===== config.mk =====
export PLATFORM = ihp-sg13g2
export DESIGN_NAME = prefetch_unit
export DESIGN_NICKNAME = d
export VERILOG_FILES = /design/src/rtl/cpu_pkg.sv /design/src/rtl/prefetch_fifo.sv /design/src/rtl/prefetch_unit.sv
export SDC_FILE = /design/constraint.sdc
export NUM_CORES = 1
export LEC_CHECK = 0
export BUFFER_PORTS_ARGS = -buffer_cell sg13g2_buf_2
export CORE_UTILIZATION = 50
export CTS_CLUSTER_DIAMETER = 30
export DETAILED_ROUTE_END_ITERATION = 12
export PLACE_DENSITY = 0.74
export SYNTH_ARGS = -nofsm -noshare
export SYNTH_HDL_FRONTEND = slang
export SYNTH_HIERARCHICAL = 1
export SYNTH_SLANG_ARGS = --single-unit

===== constraint.sdc =====
create_clock -name clk -period 1.39 [get_ports clk]
set_input_delay 0 -clock clk [delete_from_list [all_inputs] [get_ports clk]]
set_output_delay 0 -clock clk [all_outputs]
set_load 0.005 [all_outputs]

===== src/rtl/cpu_pkg.sv =====
// Shared CPU-side definitions: default widths, reset fetch address and the
// prefetch controller state encoding.
package cpu_pkg;

  localparam int          ADDR_WIDTH_DEF = 12;
  localparam int          DATA_WIDTH_DEF = 16;
  localparam logic [11:0] RESET_PC_DEF   = 12'h100;

  // IDLE: nothing outstanding, REQ: request in flight whose data is wanted,
  // DRAIN: request in flight whose data must be thrown away.
  typedef enum logic [1:0] {
    ST_IDLE  = 2'd0,
    ST_REQ   = 2'd1,
    ST_DRAIN = 2'd2
  } pf_state_e;

  // Width of an occupancy counter able to hold 0..depth inclusive.
  function automatic int cnt_width(input int depth);
    return $clog2(depth) + 1;
  endfunction

endpackage


===== src/rtl/prefetch_fifo.sv =====
// Synchronous instruction buffer with single-cycle flush and occupancy count.
// A push into a full buffer is accepted only when a pop frees a slot in the
// same cycle; a pop from an empty buffer is ignored.
module prefetch_fifo
  import cpu_pkg::*;
#(
  parameter int WIDTH = 28,
  parameter int DEPTH = 4
) (
  input  logic                        clk,
  input  logic                        rst,
  input  logic                        flush_i,
  input  logic                        push_i,
  input  logic [WIDTH-1:0]            wdata_i,
  input  logic                        pop_i,
  output logic [WIDTH-1:0]            rdata_o,
  output logic                        valid_o,
  output logic [cnt_width(DEPTH)-1:0] count_o
);

  localparam int              PW      = $clog2(DEPTH);
  localparam int              CW      = cnt_width(DEPTH);
  localparam logic [CW-1:0]   DEPTH_C = CW'(DEPTH);
  localparam logic [CW-1:0]   CNT_ONE = CW'(32'd1);
  localparam logic [PW-1:0]   PTR_ONE = PW'(32'd1);

  logic [WIDTH-1:0] mem_q [DEPTH];
  logic [PW-1:0]    wr_ptr_q;
  logic [PW-1:0]    rd_ptr_q;
  logic [CW-1:0]    count_q;
  logic             pop_ok_s;
  logic             push_ok_s;

  // Qualify push/pop against the current occupancy.
  always_comb begin
    pop_ok_s  = pop_i && (count_q != '0);
    push_ok_s = push_i && ((count_q != DEPTH_C) || pop_ok_s);
  end

  // Pointer and occupancy bookkeeping; flush empties the buffer in one cycle.
  always_ff @(posedge clk) begin
    if (rst) begin
      wr_ptr_q <= '0;
      rd_ptr_q <= '0;
      count_q  <= '0;
    end else if (flush_i) begin
      wr_ptr_q <= '0;
      rd_ptr_q <= '0;
      count_q  <= '0;
    end else begin
      if (push_ok_s) begin
        wr_ptr_q <= wr_ptr_q + PTR_ONE;
      end else begin
        wr_ptr_q <= wr_ptr_q;
      end
      if (pop_ok_s) begin
        rd_ptr_q <= rd_ptr_q + PTR_ONE;
      end else begin
        rd_ptr_q <= rd_ptr_q;
      end
      case ({push_ok_s, pop_ok_s})
        2'b10:   count_q <= count_q + CNT_ONE;
        2'b01:   count_q <= count_q - CNT_ONE;
        default: count_q <= count_q;
      endcase
    end
  end

  // Entry storage; cleared on reset so the head reads as zero afterwards.
  always_ff @(posedge clk) begin
    if (rst) begin
      for (int i = 0; i < DEPTH; i++) begin
        mem_q[i] <= '0;
      end
    end else if (push_ok_s) begin
      mem_q[wr_ptr_q] <= wdata_i;
    end else begin
      mem_q[wr_ptr_q] <= mem_q[wr_ptr_q];
    end
  end

  assign rdata_o = mem_q[rd_ptr_q];
  assign valid_o = (count_q != '0);
  assign count_o = count_q;

endmodule


===== src/rtl/prefetch_unit.sv =====
// Instruction prefetcher: keeps a small buffer of sequential instruction
// words ahead of the CPU, one memory read in flight at a time, and flushes
// and refetches on a redirect. A read abandoned by a redirect is drained
// (its data discarded) before the next read is issued.
module prefetch_unit
  import cpu_pkg::*;
#(
  parameter int                    ADDR_WIDTH = ADDR_WIDTH_DEF,
  parameter int                    DATA_WIDTH = DATA_WIDTH_DEF,
  parameter int                    DEPTH      = 4,
  parameter logic [ADDR_WIDTH-1:0] RESET_PC   = ADDR_WIDTH'(RESET_PC_DEF)
) (
  input  logic                  clk,
  input  logic                  rst,
  output logic                  mem_req,
  output logic [ADDR_WIDTH-1:0] mem_addr,
  input  logic                  mem_ack,
  input  logic [DATA_WIDTH-1:0] mem_rdata,
  output logic                  instr_valid,
  output logic [DATA_WIDTH-1:0] instr,
  output logic [ADDR_WIDTH-1:0] instr_pc,
  input  logic                  instr_ready,
  input  logic                  redirect,
  input  logic [ADDR_WIDTH-1:0] redirect_pc
);

  localparam int                    CW         = cnt_width(DEPTH);
  localparam int                    EW         = ADDR_WIDTH + DATA_WIDTH;
  localparam logic [CW-1:0]         DEPTH_C    = CW'(DEPTH);
  localparam logic [ADDR_WIDTH-1:0] PC_STEP    = ADDR_WIDTH'(32'd2);
  localparam logic [ADDR_WIDTH-1:0] ALIGN_MASK = ~ADDR_WIDTH'(32'd1);

  pf_state_e             state_q;
  logic [ADDR_WIDTH-1:0] fetch_pc_q;
  logic [ADDR_WIDTH-1:0] fetch_pc_d;
  logic                  mem_req_q;
  logic [ADDR_WIDTH-1:0] mem_addr_q;

  logic [ADDR_WIDTH-1:0] redir_pc_s;
  logic                  space_s;
  logic                  push_s;
  logic                  pop_s;
  logic [EW-1:0]         fifo_wdata_s;
  logic [EW-1:0]         fifo_rdata_s;
  logic                  fifo_valid_s;
  logic [CW-1:0]         fifo_count_s;

  // Datapath glue: aligned redirect target, next sequential PC, and the
  // buffer push/pop qualifiers. A redirect suppresses both push and pop.
  always_comb begin
    redir_pc_s   = redirect_pc & ALIGN_MASK;
    fetch_pc_d   = fetch_pc_q + PC_STEP;
    space_s      = (fifo_count_s < DEPTH_C);
    push_s       = (state_q == ST_REQ) && mem_ack && !redirect;
    pop_s        = instr_ready && fifo_valid_s && !redirect;
    fifo_wdata_s = {mem_rdata, mem_addr_q};
  end

  // Fetch controller: issues reads, tracks the outstanding one and decides
  // whether its data is kept or drained. Issue is only considered in IDLE,
  // where nothing is outstanding, so buffered count alone bounds the issue.
  always_ff @(posedge clk) begin
    if (rst) begin
      state_q    <= ST_IDLE;
      fetch_pc_q <= RESET_PC;
      mem_req_q  <= 1'b0;
      mem_addr_q <= RESET_PC;
    end else begin
      case (state_q)
        ST_IDLE: begin
          if (redirect) begin
            fetch_pc_q <= redir_pc_s;
          end else if (space_s) begin
            state_q    <= ST_REQ;
            mem_req_q  <= 1'b1;
            mem_addr_q <= fetch_pc_q;
            fetch_pc_q <= fetch_pc_d;
          end else begin
            state_q <= ST_IDLE;
          end
        end
        ST_REQ: begin
          if (redirect) begin
            fetch_pc_q <= redir_pc_s;
            mem_req_q  <= 1'b0;
            state_q    <= mem_ack ? ST_IDLE : ST_DRAIN;
          end else if (mem_ack) begin
            mem_req_q <= 1'b0;
            state_q   <= ST_IDLE;
          end else begin
            state_q <= ST_REQ;
          end
        end
        ST_DRAIN: begin
          if (redirect) begin
            fetch_pc_q <= redir_pc_s;
          end else begin
            fetch_pc_q <= fetch_pc_q;
          end
          if (mem_ack) begin
            state_q <= ST_IDLE;
          end else begin
            state_q <= ST_DRAIN;
          end
        end
        default: begin
          state_q   <= ST_IDLE;
          mem_req_q <= 1'b0;
        end
      endcase
    end
  end

  prefetch_fifo #(
    .WIDTH (EW),
    .DEPTH (DEPTH)
  ) u_fifo (
    .clk     (clk),
    .rst     (rst),
    .flush_i (redirect),
    .push_i  (push_s),
    .wdata_i (fifo_wdata_s),
    .pop_i   (pop_s),
    .rdata_o (fifo_rdata_s),
    .valid_o (fifo_valid_s),
    .count_o (fifo_count_s)
  );

  assign mem_req     = mem_req_q;
  assign mem_addr    = mem_addr_q;
  assign instr_valid = fifo_valid_s;
  assign instr       = fifo_rdata_s[EW-1:ADDR_WIDTH];
  assign instr_pc    = fifo_rdata_s[ADDR_WIDTH-1:0];

endmodule


# After elaboration in Yosys (flattened, before gate mapping)
# Memories as Yosys holds them, arrays and structs flattened. A register that Yosys moved wholly into a read port is not among the register bits.
# Cells that the tools add are included.
# word_totals
register_bits	34
ram_bits	112
input_bits	33
out_inout_bits	42
elab_cells	77
memories	1
# mem_list
name	depth	word_bits	read_ports	rd_clocked_by_memory_dff	wr	line_no	rtl
u_fifo.mem_q	4	28	1	1	4	prefetch_fifo.sv:27	logic [WIDTH-1:0] mem_q [DEPTH];
# op_classes
add_sub_neg	5
magnitude_cmp	1
eq_ne	11
muxes	30
bitwise	3
n_reduce_logical	19
# ops
op	n
28-bit two-way mux	2
12-bit two-way mux	3
28-bit OR reduction	1
12-bit one-hot mux with 2 select lines	1
1-bit two-way mux	15
12-bit by 2-bit adder with 12-bit output (second input constant)	1
2-bit two-way mux	6
3-bit != test (second input constant)	3
1-bit logical AND	6
2-bit one-hot mux with 3 select lines	1
3-bit one-hot mux with 2 select lines	1
3-bit AND reduction	2
2-bit by 1-bit adder with 2-bit output (second input constant)	2
2-bit by 1-bit equality test with 1-bit output (second input constant)	2
2-bit equality test (second input constant)	2
2-bit != test (second input constant)	2
4-bit AND reduction	1
2-bit nonzero test	2
2-bit OR reduction	2
3-bit by 1-bit adder with 3-bit output (second input constant)	1
3-bit < comparator (second input constant)	1
1-bit one-hot mux with 3 select lines	1
3-bit nonzero test	1
3-bit by 1-bit subtractor with 3-bit output (second input constant)	1
8 further kinds	9

# Longest topological paths before layout
# Gate-level depths: netlist of run 1.
# logic_depth
ltp_word	13
depth_mapped	11
ltp_nobuf	7

# By module
# The synthesis of run 1 kept the hierarchy.
# modules_own_cells
module	n_inst	cells_each	area_per_inst_um2	seq_area_each_um2
prefetch_fifo	1	583	11301.9	5927.6
prefetch_unit	1	170	2686.9	1224.7

# Least setup slack after synthesis of run 1
# No wires, ideal clock.
# synth_path
path_type	register -> register
from	reg u_fifo.count_q[2] (netlist: u_fifo/count_o[2])
to	mem u_fifo.mem_q[0][10]
setup_ns	0.122
arrival_ns	1.325
required_ns	1.268
setup_slack_ns	-0.057
path_stages_with_launch	12
path_buffers	4
period_less_slack_ns	1.447
path_cell_list	dfrbpq_1 > buf_16 > or3_2 > nand2_1 > nor2_1 > buf_8 > nor2b_2 > a21o_2 > nor3_2 > buf_8 > buf_16 > mux2_1
# synth_lines
item	line_no	rtl
start, declared	prefetch_fifo.sv:30	logic [CW-1:0] count_q;
start signal, assigned	prefetch_fifo.sv:62	2'b10: count_q <= count_q + CNT_ONE;
start signal, assigned	prefetch_fifo.sv:63	2'b01: count_q <= count_q - CNT_ONE;
start signal, assigned	prefetch_fifo.sv:64	default: count_q <= count_q;
end, declared	prefetch_fifo.sv:27	

==> metrics.txt, run 1 <==
iteration count of the initial detailed-routing pass 4; number of buffers added for setup after CTS 0; endpoints failing setup 0; number of standard cells in the layout, taps in and fillers out ~1.1k; violations in the final reports max-fanout violations; Antenna Violating Nets Remaining 0; number of cells produced by synthesis 753; first-pass GRT wire length 41.8 mm; Final Skew 0.00580 ns; Fmax 0.765 GHz; Placeable Area 27,100 µm²; routed length on Metal3 ~11 mm; combined global-route utilization of all metal layers 0.0869; placer congestion estimate 0.509; count of H-tree levels built during CTS 5; routed length on Metal2 14.2 mm; Critical Path AT 1.55 ns; Taps Inserted 0; die footprint 40,900 µm²; max_cap viols 0; total global routing overflow 0; series of cell instances along the critical path or3_2, nand2_1, nor2_2, nor2b_2, buf_8, a21o_1, buf_2, buf_8, nand2_1, a21oi_1; register bit total from synthesis 146; Die X 202 µm; worst hold path type input port to flip-flop; required time of the critical path about 1.6 ns; Initial Utilization 0.517; class of the most critical setup path flip-flop to flip-flop; CTS tree built; cell area after placement 15,700 µm²; Root Buffer sg13g2_buf_8; Critical Path Slowest Stage Cell sg13g2_or3_2; tightest hold margin 0.122 ns; clk buf depth 3; Nets 1,124; filler cell count 1,273; number of antenna violations at the first check in global routing 0; Warnings, synthesis 4; DR DRC count 0; clock latency at the later pin of the worst-skew pair about 0.37 ns; count of distinct cell types in the synthesized netlist 41; Worst slew margin 0.901; Mean Syn Cell Area roughly 19 µm²; placed cell count 1,009; stage delay of the slowest cell on the critical path 0.20 ns; hold violation total from the final report 0; number of buffers inserted during clock tree synthesis 49; Final Power roughly 11 mW; crit path max fanout 8; die height roughly 200 µm; Critical Path Sink Type flip-flop; outcome finished with violations; quantity of I/O buffers inserted on ports 72; number of vias per cell after detailed routing about 5.4; Row Count 43; Metal4 wirelength from detailed routing 590 µm; fraction of final layout cells sized beyond drive strength 1 0.178; TritonCTS sink count 146; count of vias placed by the detailed router 5,974; Worst path top cell family by delay simple AND/OR/NAND/NOR gates; RSZ-0062 raised after global routing yes; CTS clk-pin slew, worst paths 0.03 ns; Area Overhead vs Synth 28.1%; Reg area 7150 µm²; crit path launch type flip-flop; Worst-Margin Slew 0.249 ns; pins over their slew limit 0; Worst VDD drop 23.6 mV; WL/cell 23.5 µm; power density over cell area between 600 and 700 nW/µm²; leakage power figure 698 nW; footprint of the multi-input gates 5860 µm²; post-route clock period utilization 0.941; placed wire-length estimate 18.8 mm; post-route cell area 17,900 µm²; post-route minimum period 1.31 ns; sum of routed wire length over all layers about 26 mm; IO Count 75; antenna diode count 0; buffer and inverter count on the worst path 3; violation count after the first detailed-routing iteration 332; vias in the first global route between 6k and 7k; number of max-fanout violations in the final report 1; register area share after synthesis 0.511; Syn Std Cell Area between 10,000 and 15,000 µm²; maximum number of pins on one net before global-route repair 17
final cells by class:
type / count / area share
Sequential cell: 146 / 0.399
Multi-Input combinational cell: 539 / 0.327
Timing Repair Buffer: 201 / 0.123
Clock buffer: 50 / 0.0843
Tie cell: 151 / 0.0612
Clock inverter: 14 / 0.00425
Inverter: 3 / 0.000911
metal layers:
layer   part of all wire  GRT usage  vias to the layer above
Metal3              0.43      0.131                       81
Metal1                 -          -                     3243
Metal2              0.55      0.225                     2648
Metal4             0.023    0.00173                        2
Metal5           0.00023          0                        -
worst paths after layout:
check,from,endpoint,slack [ns],depth (start not counted)
min,instr_ready,u_fifo/wr_ptr_q[0],0.12,7
max,u_fifo/count_o[2],u_fifo/mem_q[3][24],0.08,10
max reg2reg,u_fifo/count_o[2],u_fifo/mem_q[3][24],0.08,10
min reg2reg,u_fifo/mem_q[1][4],u_fifo/mem_q[1][4],0.30,2
cell usage after synthesis, drive strengths merged:
library cell	count	area, µm²
nor3	7	92.5
nor4	2	21.8
inv	3	16.3
buf	58	911
tielo	1	7.26
xor2	4	58.1
mux2	30	561
nand2	197	1430
and3	2	25.4
nor2b	67	615
a21oi	112	1040
a221oi	1	14.5
o21ai	15	136
or3	5	70.8
nand3	7	63.5
dfrbpq	146	7150
a21o	10	129
and4	3	43.5
nor2	19	142
nand3b	8	102
and2	7	63.5
nand4	2	21.8
nand2b	2	18.1
tiehi	2	14.5
dlygate4sd2	4	58.1
a22oi	5	54.2
mux4	28	1070
or2	5	49.0
xnor2	1	14.5
flip-flops by register name, summed over array words and instances (netlist names), named ones only:
name and count:
mem_addr 11, fetch_pc_q 11, u_fifo/rd_ptr_q 2, u_fifo/count_o 3
state_q 2, u_fifo/mem_q 112, mem_req 1, u_fifo/wr_ptr_q 2
kinds of logic (layout without fill, tap and decap cells):
group / count (synthesis) / after routing / synth area share
AND/OR/NAND/NOR: 333 / 333 / 0.197
flip-flops: 146 / 146 / 0.511
AO/OA/AOI/OAI: 143 / 143 / 0.0980
buffers and inverters: 65 / 268 / 0.0704
multiplexers: 58 / 58 / 0.116
XOR/XNOR: 5 / 5 / 0.00519
other: 3 / 151 / 0.00156
power by group:
part	switching [mW]	total [mW]	internal (mW)
combinational	0.216	0.417	0.201
sequential	0.0411	5.80	5.76
clock	1.51	4.96	3.45
worst register-to-register path: stages (launching register included):
cell and delay (ns):
sg13g2_dfrbpq_2 0.18, sg13g2_or3_2 0.20, sg13g2_nand2_1 0.06, sg13g2_nor2_2 0.04, sg13g2_nor2b_2 0.09, sg13g2_buf_8 0.10
sg13g2_a21o_1 0.12, sg13g2_buf_2 0.13, sg13g2_buf_8 0.11, sg13g2_nand2_1 0.08, sg13g2_a21oi_1 0.08
metrics by stage:
step                setup WS [ns]   util  setup TNS, ns
floorplan                  0.0224      -              0
global placement           0.0388  0.581              0
detailed placement        0.00191  0.581              0
CTS                        0.0112  0.659              0
global route             -0.00243  0.662       -0.00449
finish                     0.0820  0.662              0
cell usage in the layout, fill, tap and decap left out, types with 5 or more instances in the layout:
| master | Yosys | routed |
|---|---|---|
| sg13g2_mux2_2 | 9 | 9 |
| sg13g2_dlygate4sd3_1 | 0 | 31 |
| sg13g2_dfrbpq_1 | 146 | 145 |
| sg13g2_tielo | 1 | 5 |
| sg13g2_mux4_1 | 28 | 28 |
| sg13g2_buf_1 | 16 | 58 |
| sg13g2_and2_1 | 7 | 7 |
| sg13g2_nor2b_1 | 65 | 64 |
| sg13g2_buf_16 | 4 | 16 |
| sg13g2_inv_1 | 3 | 17 |
| sg13g2_a21oi_2 | 4 | 7 |
| sg13g2_tiehi | 2 | 146 |
| sg13g2_buf_2 | 12 | 91 |
| sg13g2_nand3_1 | 7 | 7 |
| sg13g2_a22oi_1 | 5 | 5 |
| sg13g2_a21oi_1 | 108 | 105 |
| sg13g2_a21o_1 | 9 | 8 |
| sg13g2_nand3b_1 | 8 | 8 |
| sg13g2_mux2_1 | 21 | 21 |
| sg13g2_nand2_1 | 197 | 197 |
| sg13g2_nor2_1 | 18 | 17 |
| sg13g2_buf_4 | 12 | 6 |
| sg13g2_o21ai_1 | 15 | 15 |
| sg13g2_buf_8 | 14 | 49 |
timing repair:
action / in CTS / in global routing
endpoints found under the hold margin: 78 / 0
endpoints found under the setup margin: 13 / 92
resized for setup: 3 / 19
hold buffers: 31 / 0
Note: power is estimated with default switching activity, not from simulation.
==> inputs of run 2 (changes only) <==
--- a/config.mk
+++ b/config.mk
@@ -6,10 +6,10 @@
 export NUM_CORES = 1
 export LEC_CHECK = 0
 export BUFFER_PORTS_ARGS = -buffer_cell sg13g2_buf_2
-export CORE_UTILIZATION = 50
+export CORE_UTILIZATION = 54
 export CTS_CLUSTER_DIAMETER = 30
 export DETAILED_ROUTE_END_ITERATION = 12
-export PLACE_DENSITY = 0.74
+export PLACE_DENSITY = 0.79
 export SYNTH_ARGS = -nofsm -noshare
 export SYNTH_HDL_FRONTEND = slang
 export SYNTH_HIERARCHICAL = 1
==> run 2 against run 1 <==
Against the previous run:
- the run still ends with max-fanout violations unresolved
- cell count increased by 0.18%
- critical path type unchanged
- cell area increased by 0.70%
- largest power group unchanged
- critical path depth decreased by 1
- routed wire length increased by 1.4%
- die area decreased by 6.1%
- setup slack got worse by 0.015 ns
- clock power about the same
- first-iteration DRC count increased by 3.3%
- register-to-register slack about the same
- critical endpoint is now u_fifo/mem_q[1][14]
- clock skew about the same
- via count increased by 2.8%
==> metrics.txt, run 2 (synthesized netlist as in run 1, its figures left out) <==
cell area after placement 15,800 µm² (+0.42%); placed wire-length estimate 18.3 mm (-2.4%); Fin Setup TNS 0 ns (unchanged); Final Power 11.2 mW (about the same); Final Skew 0.00618 ns (+0.000376 ns); combined global-route utilization of all metal layers 0.0917 (+0.00479); worst flop-to-flop path startpoint state_q[0]; tightest hold margin 0.115 ns (-0.00691 ns); most common cell after layout, fill and taps aside sg13g2_nand2_1; DR DRC count 0 (unchanged); post-route clock period utilization 0.952 (+0.0105); Reg area 7160 µm² (about the same); Worst VDD drop 11.0 mV (-53%); hold violation total from the final report 0 (unchanged); fraction of final layout cells sized beyond drive strength 1 0.185 (+0.00782); Antenna Violating Nets Remaining 0 (unchanged); placer congestion estimate 0.486 (-4.4%); Die X 196 µm (-3.1%); max_cap viols 0 (unchanged); IO Count 75 (unchanged); post-route minimum period 1.32 ns (+0.0146 ns); violations in the final reports max-fanout violations; WL/cell 23.8 µm (+1.2%); outcome finished with violations; power density over cell area 619 nW/µm² (-0.66%); Row Count 42 (-2.3%); Area Overhead vs Synth 29.0%; die height 196 µm (-3.1%); Critical Path AT 1.56 ns (about the same); leakage power figure 607 nW (-13%); endpoint of the most critical setup path u_fifo/mem_q[1][14]; CTS clk-pin slew, worst paths 0.03 ns (about the same); iteration count of the initial detailed-routing pass 4 (unchanged); post-route core utilization 0.709 (+0.0471); worst hold path type input port to flip-flop; RSZ-0062 raised after global routing yes; Most flops, register u_fifo/mem_q; Taps Inserted 0 (unchanged); clk buf depth 3 (unchanged); post-route cell area 18,000 µm² (+0.70%); Critical Path Sink Type flip-flop; Worst-Margin Slew 0.245 ns (-0.00420 ns); end of the worst register-to-register path u_fifo/mem_q[1][14]; total global routing overflow 0 (unchanged); first-pass GRT wire length 41.4 mm (-1.0%); number of antenna violations at the first check in global routing 0 (unchanged); Fmax 0.756 GHz (-1.1%); count of vias placed by the detailed router 6,141 (+2.8%); clock latency at the later pin of the worst-skew pair 0.37 ns (about the same); maximum number of pins on one net before global-route repair 17 (unchanged); Root Buffer sg13g2_buf_8; number of vias per cell after detailed routing 5.55 (+2.6%); sum of routed wire length over all layers 26.3 mm (+1.4%); worst reg2reg path depth 9 (-1); die footprint 38,400 µm² (-6.1%); TritonCTS sink count 146 (unchanged); violation count after the first detailed-routing iteration 343 (+3.3%); endpoints failing setup 0 (unchanged); Placeable Area 25,500 µm² (-6.0%); CTS tree built; pins over their slew limit 0 (unchanged); crit path launch type flip-flop; Worst R2R Setup Slack 0.07 ns (about the same); max reg flops 112 (unchanged); number of buffers inserted during clock tree synthesis 49 (unchanged); class of the most critical setup path flip-flop to flip-flop; filler cell count 1,072 (-16%); antenna diode count 0 (unchanged); Initial Utilization 0.550 (+0.0329); commonest cells after routing, fill and taps aside 195 x sg13g2_nand2_1, 146 x sg13g2_tiehi, 144 x sg13g2_dfrbpq_1; Nets 1,127 (+0.27%); vias in the first global route 6,277 (-0.81%); crit path max fanout 8 (unchanged); footprint of the multi-input gates 5880 µm² (+0.40%); number of max-fanout violations in the final report 1 (unchanged); Worst slew margin 0.902 (+0.00168); required time of the critical path 1.63 ns (about the same); quantity of I/O buffers inserted on ports 72 (unchanged); worst hold path stage count 7 (unchanged); Worst Setup SP state_q[0]; count of H-tree levels built during CTS 5 (unchanged)
==> run 2: changes by cell type in the layout (fill, tap and decap cells not counted) <==
cell	previous run	this run
sg13g2_buf_8	49	54
sg13g2_buf_2	91	86
sg13g2_nand2_2	0	2
sg13g2_dfrbpq_2	1	2
sg13g2_a21oi_1	105	102
sg13g2_a21oi_2	7	10
sg13g2_dlygate4sd3_1	31	30
sg13g2_dfrbpq_1	145	144
sg13g2_buf_4	6	9
sg13g2_nand2_1	197	195
==> run 2: routing by layer <==
layer   global-route usage  vias to the layer above  part of all wire  wire length [µm]
Metal1                   -                     3253                 -                 -
Metal2               0.237                     2759              0.54             14300
Metal3               0.139                      127              0.42             11100
Metal4             0.00150                        2             0.033               861
Metal5                   0                        -            0.0019                51
==> run 2: how the worst min path moves through the flow <==
stage / start / to / slack [ns]
6_report: instr_ready / flip-flop / 0.11
5_1_grt: mem_ack / state_q[1] / 0.14
4_1_cts: instr_ready / u_fifo/wr_ptr_q[0] / 0.09
3_5_place_dp: mem_ack / state_q[1] / 0.16
3_3_place_gp: mem_ack / state_q[1] / 0.15
2_1_floorplan: mem_ack / state_q[1] / 0.06
==> run 2: worst max-delay path, stage by stage (launching register included) <==
cell and delay, ns:
sg13g2_dfrbpq_1 0.18, sg13g2_and2_1 0.10, sg13g2_nor2b_2 0.16, sg13g2_buf_1 0.11
sg13g2_nand3b_1 0.15, sg13g2_a21oi_2 0.12, sg13g2_buf_4 0.15, sg13g2_buf_2 0.09
sg13g2_nand2_1 0.06, sg13g2_a21oi_1 0.07
==> run 2: layout make-up <==
cell class | count | share of cell area
clock buffers | 49 | 0.0834
clock inverters | 14 | 0.00422
inverters | 3 | 0.000905
multi-input cells | 539 | 0.326
flip-flops and latches | 146 | 0.397
tie cells | 151 | 0.0607
repair buffers | 204 | 0.128
==> run 2: repair_timing <==
| item | CTS | global route |
|---|---|---|
| hold endpoints to repair | 82 | 0 |
| gates cloned | 0 | 0 |
| setup buffers | 0 | 3 |
| endpoints found under the setup margin | 24 | 94 |
| hold buffers | 30 | 0 |
| gates resized for setup | 3 | 30 |
==> run 2: power by group <==
| group | total (mW) | internal, mW | switching (mW) |
|---|---|---|---|
| combinational | 0.418 | 0.199 | 0.219 |
| sequential | 5.79 | 5.75 | 0.0402 |
| clock | 4.96 | 3.44 | 1.52 |
==> run 2: per-stage QoR <==
step,setup slack (ns),std cells
finish,0.0674,1106
global route,-0.0295,1106
CTS,0.0118,1103
detailed placement,-0.0497,1010
global placement,-0.0142,1010
floorplan,0.0224,901
==> inputs of run 3 (changes only) <==
--- a/config.mk
+++ b/config.mk
@@ -5,7 +5,7 @@
 export SDC_FILE = /design/constraint.sdc
 export NUM_CORES = 1
 export LEC_CHECK = 0
-export BUFFER_PORTS_ARGS = -buffer_cell sg13g2_buf_2
+export BUFFER_PORTS_ARGS = -buffer_cell sg13g2_buf_1
 export CORE_UTILIZATION = 54
 export CTS_CLUSTER_DIAMETER = 30
 export DETAILED_ROUTE_END_ITERATION = 12
==> run 3 against run 2 <==
Against the previous run:
- the flow still finishes with violations (max-fanout violations)
- non-clock buffer count grew 29
- clock skew shrank 0.00070 ns
- flip-flop and latch count is the same
- routed wire length grew 1.3%
- largest power group unchanged
==> metrics.txt, run 3 (synthesized netlist as in run 1, its figures left out) <==
Die X 196 µm (unchanged); violations in the final reports max-fanout violations; total global routing overflow 0 (unchanged); Final Skew 0.00548 ns (-0.000698 ns); CTS tree built; DR DRC count 0 (unchanged); IO Count 75 (unchanged); routed length on Metal2 15.0 mm (+5.2%); pins over their slew limit 0 (unchanged); number of antenna violations at the first check in global routing 0 (unchanged); worst flop-to-flop path startpoint state_q[0]; Critical Path AT 1.58 ns (+0.02 ns); switching fraction of total power 0.162 (+0.00215); violation count after the first detailed-routing iteration 334 (-2.6%); Critical Path Sink Type flip-flop; Fin Setup TNS 0 ns (unchanged); Antenna Violating Nets Remaining 0 (unchanged); WL/cell 23.5 µm (-1.3%); CTS clk-pin slew, worst paths 0.03 ns (about the same); post-route minimum period 1.34 ns (+0.0221 ns); Row Count 42 (unchanged); power density over cell area 620 nW/µm² (+0.18%); Worst Setup SP state_q[0]; filler cell count 1,136 (+6.0%); end of the worst register-to-register path u_fifo/mem_q[3][21]; vias in the first global route 6,443 (+2.6%); clock latency at the later pin of the worst-skew pair 0.37 ns (about the same); die height 196 µm (unchanged); Worst VDD drop 39.0 mV (+250%); Area Overhead vs Synth 29.1% (about the same); series of cell instances along the critical path and2_1, nor2b_2, buf_2, nand3_1, a21oi_2, buf_1, buf_4, nand2_1, a21oi_1; routed length on Metal3 10.7 mm (-3.7%); worst reg2reg path depth 9 (unchanged); sequential group share of total power 0.517 (-0.002); worst hold path type input port to flip-flop; Metal4 wirelength from detailed routing 935 µm (+8.6%); Worst Min Path Start instr_ready; endpoints failing setup 0 (unchanged); Worst slew margin 0.889 (-0.0131); class of the most critical setup path flip-flop to flip-flop; Taps Inserted 0 (unchanged); hold violation total from the final report 0 (unchanged); post-route cell area 18,100 µm² (about the same); Most flops, register u_fifo/mem_q; fraction of final layout cells sized beyond drive strength 1 0.114 (-0.0709); clk buf depth 3 (unchanged); most common cell after layout, fill and taps aside sg13g2_nand2_1; first-pass GRT wire length 42.4 mm (+2.5%); hold worst-path end u_fifo/rd_ptr_q[1]; number of buffers inserted during clock tree synthesis 49 (unchanged); Clk pwr share 0.446 (+0.002); max_cap viols 0 (unchanged); TritonCTS sink count 146 (unchanged); crit path max fanout 8 (unchanged); quantity of I/O buffers inserted on ports 72 (unchanged); combined global-route utilization of all metal layers 0.0933 (+0.00162); max reg flops 112 (unchanged); sum of routed wire length over all layers 26.7 mm (+1.3%); Worst R2R Setup Slack 0.05 ns (-0.02 ns); maximum number of pins on one net before global-route repair 17 (unchanged); number of max-fanout violations in the final report 1 (unchanged); count of vias placed by the detailed router 6,297 (+2.5%); commonest cells after routing, fill and taps aside 195 x sg13g2_nand2_1, 161 x sg13g2_buf_1, 146 x sg13g2_tiehi; stage delay of the slowest cell on the critical path 0.18 ns (about the same); outcome finished with violations; Worst-Margin Slew 0.278 ns (+0.0329 ns); iteration count of the initial detailed-routing pass 4 (unchanged); Root Buffer sg13g2_buf_8; leakage power figure 586 nW (-3.5%); Critical Path Slowest Stage Cell sg13g2_dfrbpq_1; Fmax 0.744 GHz (-1.6%); Switching Power 1.81 mW (+1.6%); worst hold path stage count 7 (unchanged); required time of the critical path 1.63 ns (about the same); number of vias per cell after detailed routing 5.54 (-0.17%); count of H-tree levels built during CTS 5 (unchanged); antenna diode count 0 (unchanged); crit path launch type flip-flop; placer congestion estimate 0.485 (-0.27%); internal power component 9.39 mW (about the same); placed wire-length estimate 18.8 mm (+2.8%); Nets 1,156 (+2.6%); post-route clock period utilization 0.967 (+0.0159); Placeable Area 25,500 µm² (unchanged); die footprint 38,400 µm² (unchanged); Initial Utilization 0.550 (unchanged); combinational cell fraction of total power 0.036 (about the same); cell area after placement 15,700 µm² (-0.83%)
-- run 3: final cells by class --
cell class / count / area [µm²] / area share
tie: 151 / 1100 / 0.0607
inverter: 3 / 16.3 / 0.000904
timing repair buffer: 233 / 2330 / 0.129
clock inverter: 14 / 76.2 / 0.00422
multi-input combinational: 539 / 5870 / 0.325
clock buffer: 50 / 1510 / 0.0837
sequential: 146 / 7160 / 0.396
-- run 3: through the flow --
stage	util	cells	setup slack (ns)	power, mW	hold slack [ns]
2_1_floorplan	-	901	0.0224	6.08	0.0585
3_3_place_gp	0.615	1015	-0.0115	6.17	0.175
3_5_place_dp	0.615	1015	-0.0620	6.18	0.180
4_1_cts	0.697	1109	0.00546	11.2	0.0995
5_1_grt	0.709	1136	-0.0645	11.5	0.133
6_report	0.709	1136	0.0453	11.2	0.116
-- run 3: critical path, delay by kind of cell, from the launching register on --
kind	cells	cell delay, ns
AO/OA/AOI/OAI	2	0.23
buffers and inverters	3	0.35
flip-flops	1	0.18
AND/OR/NAND/NOR	4	0.44
-- run 3: how the worst max path moves through the flow --
stage | end | slack [ns] | depth (start not counted)
floorplan | u_fifo/mem_q[0][10] | 0.02 | 11
global placement | u_fifo/mem_q[3][18] | -0.01 | 8
detailed placement | u_fifo/mem_q[3][16] | -0.06 | 8
CTS | instr_pc[4] | 0.005 | 3
global route | u_fifo/mem_q[3][11] | -0.06 | 9
finish | u_fifo/mem_q[3][21] | 0.05 | 9
-- run 3: layer usage --
metal,share of wire,vias up,global-route usage
Metal1,-,3301,-
Metal2,0.56,2833,0.253
Metal3,0.40,163,0.133
Metal4,0.035,0,0.00150
Metal5,0,-,0
-- run 3: power groups by stage --
| stage | Sequential [mW] | Combinational, mW | Clock [mW] |
|---|---|---|---|
| CTS | 5.79 | 0.393 | 5.02 |
| detailed placement | 5.84 | 0.339 | 0 |
| floorplan | 5.83 | 0.251 | 0 |
| global placement | 5.84 | 0.334 | 0 |
| global route | 5.80 | 0.454 | 5.25 |
| finish | 5.79 | 0.408 | 5.00 |
-- run 3: repair_timing --
action                     CTS  global route
gates resized for setup      5            20
setup endpoints to repair   41           118
hold endpoints to repair    78             0
pin swaps                    0             2
hold buffers                30             0
setup buffers                0            28
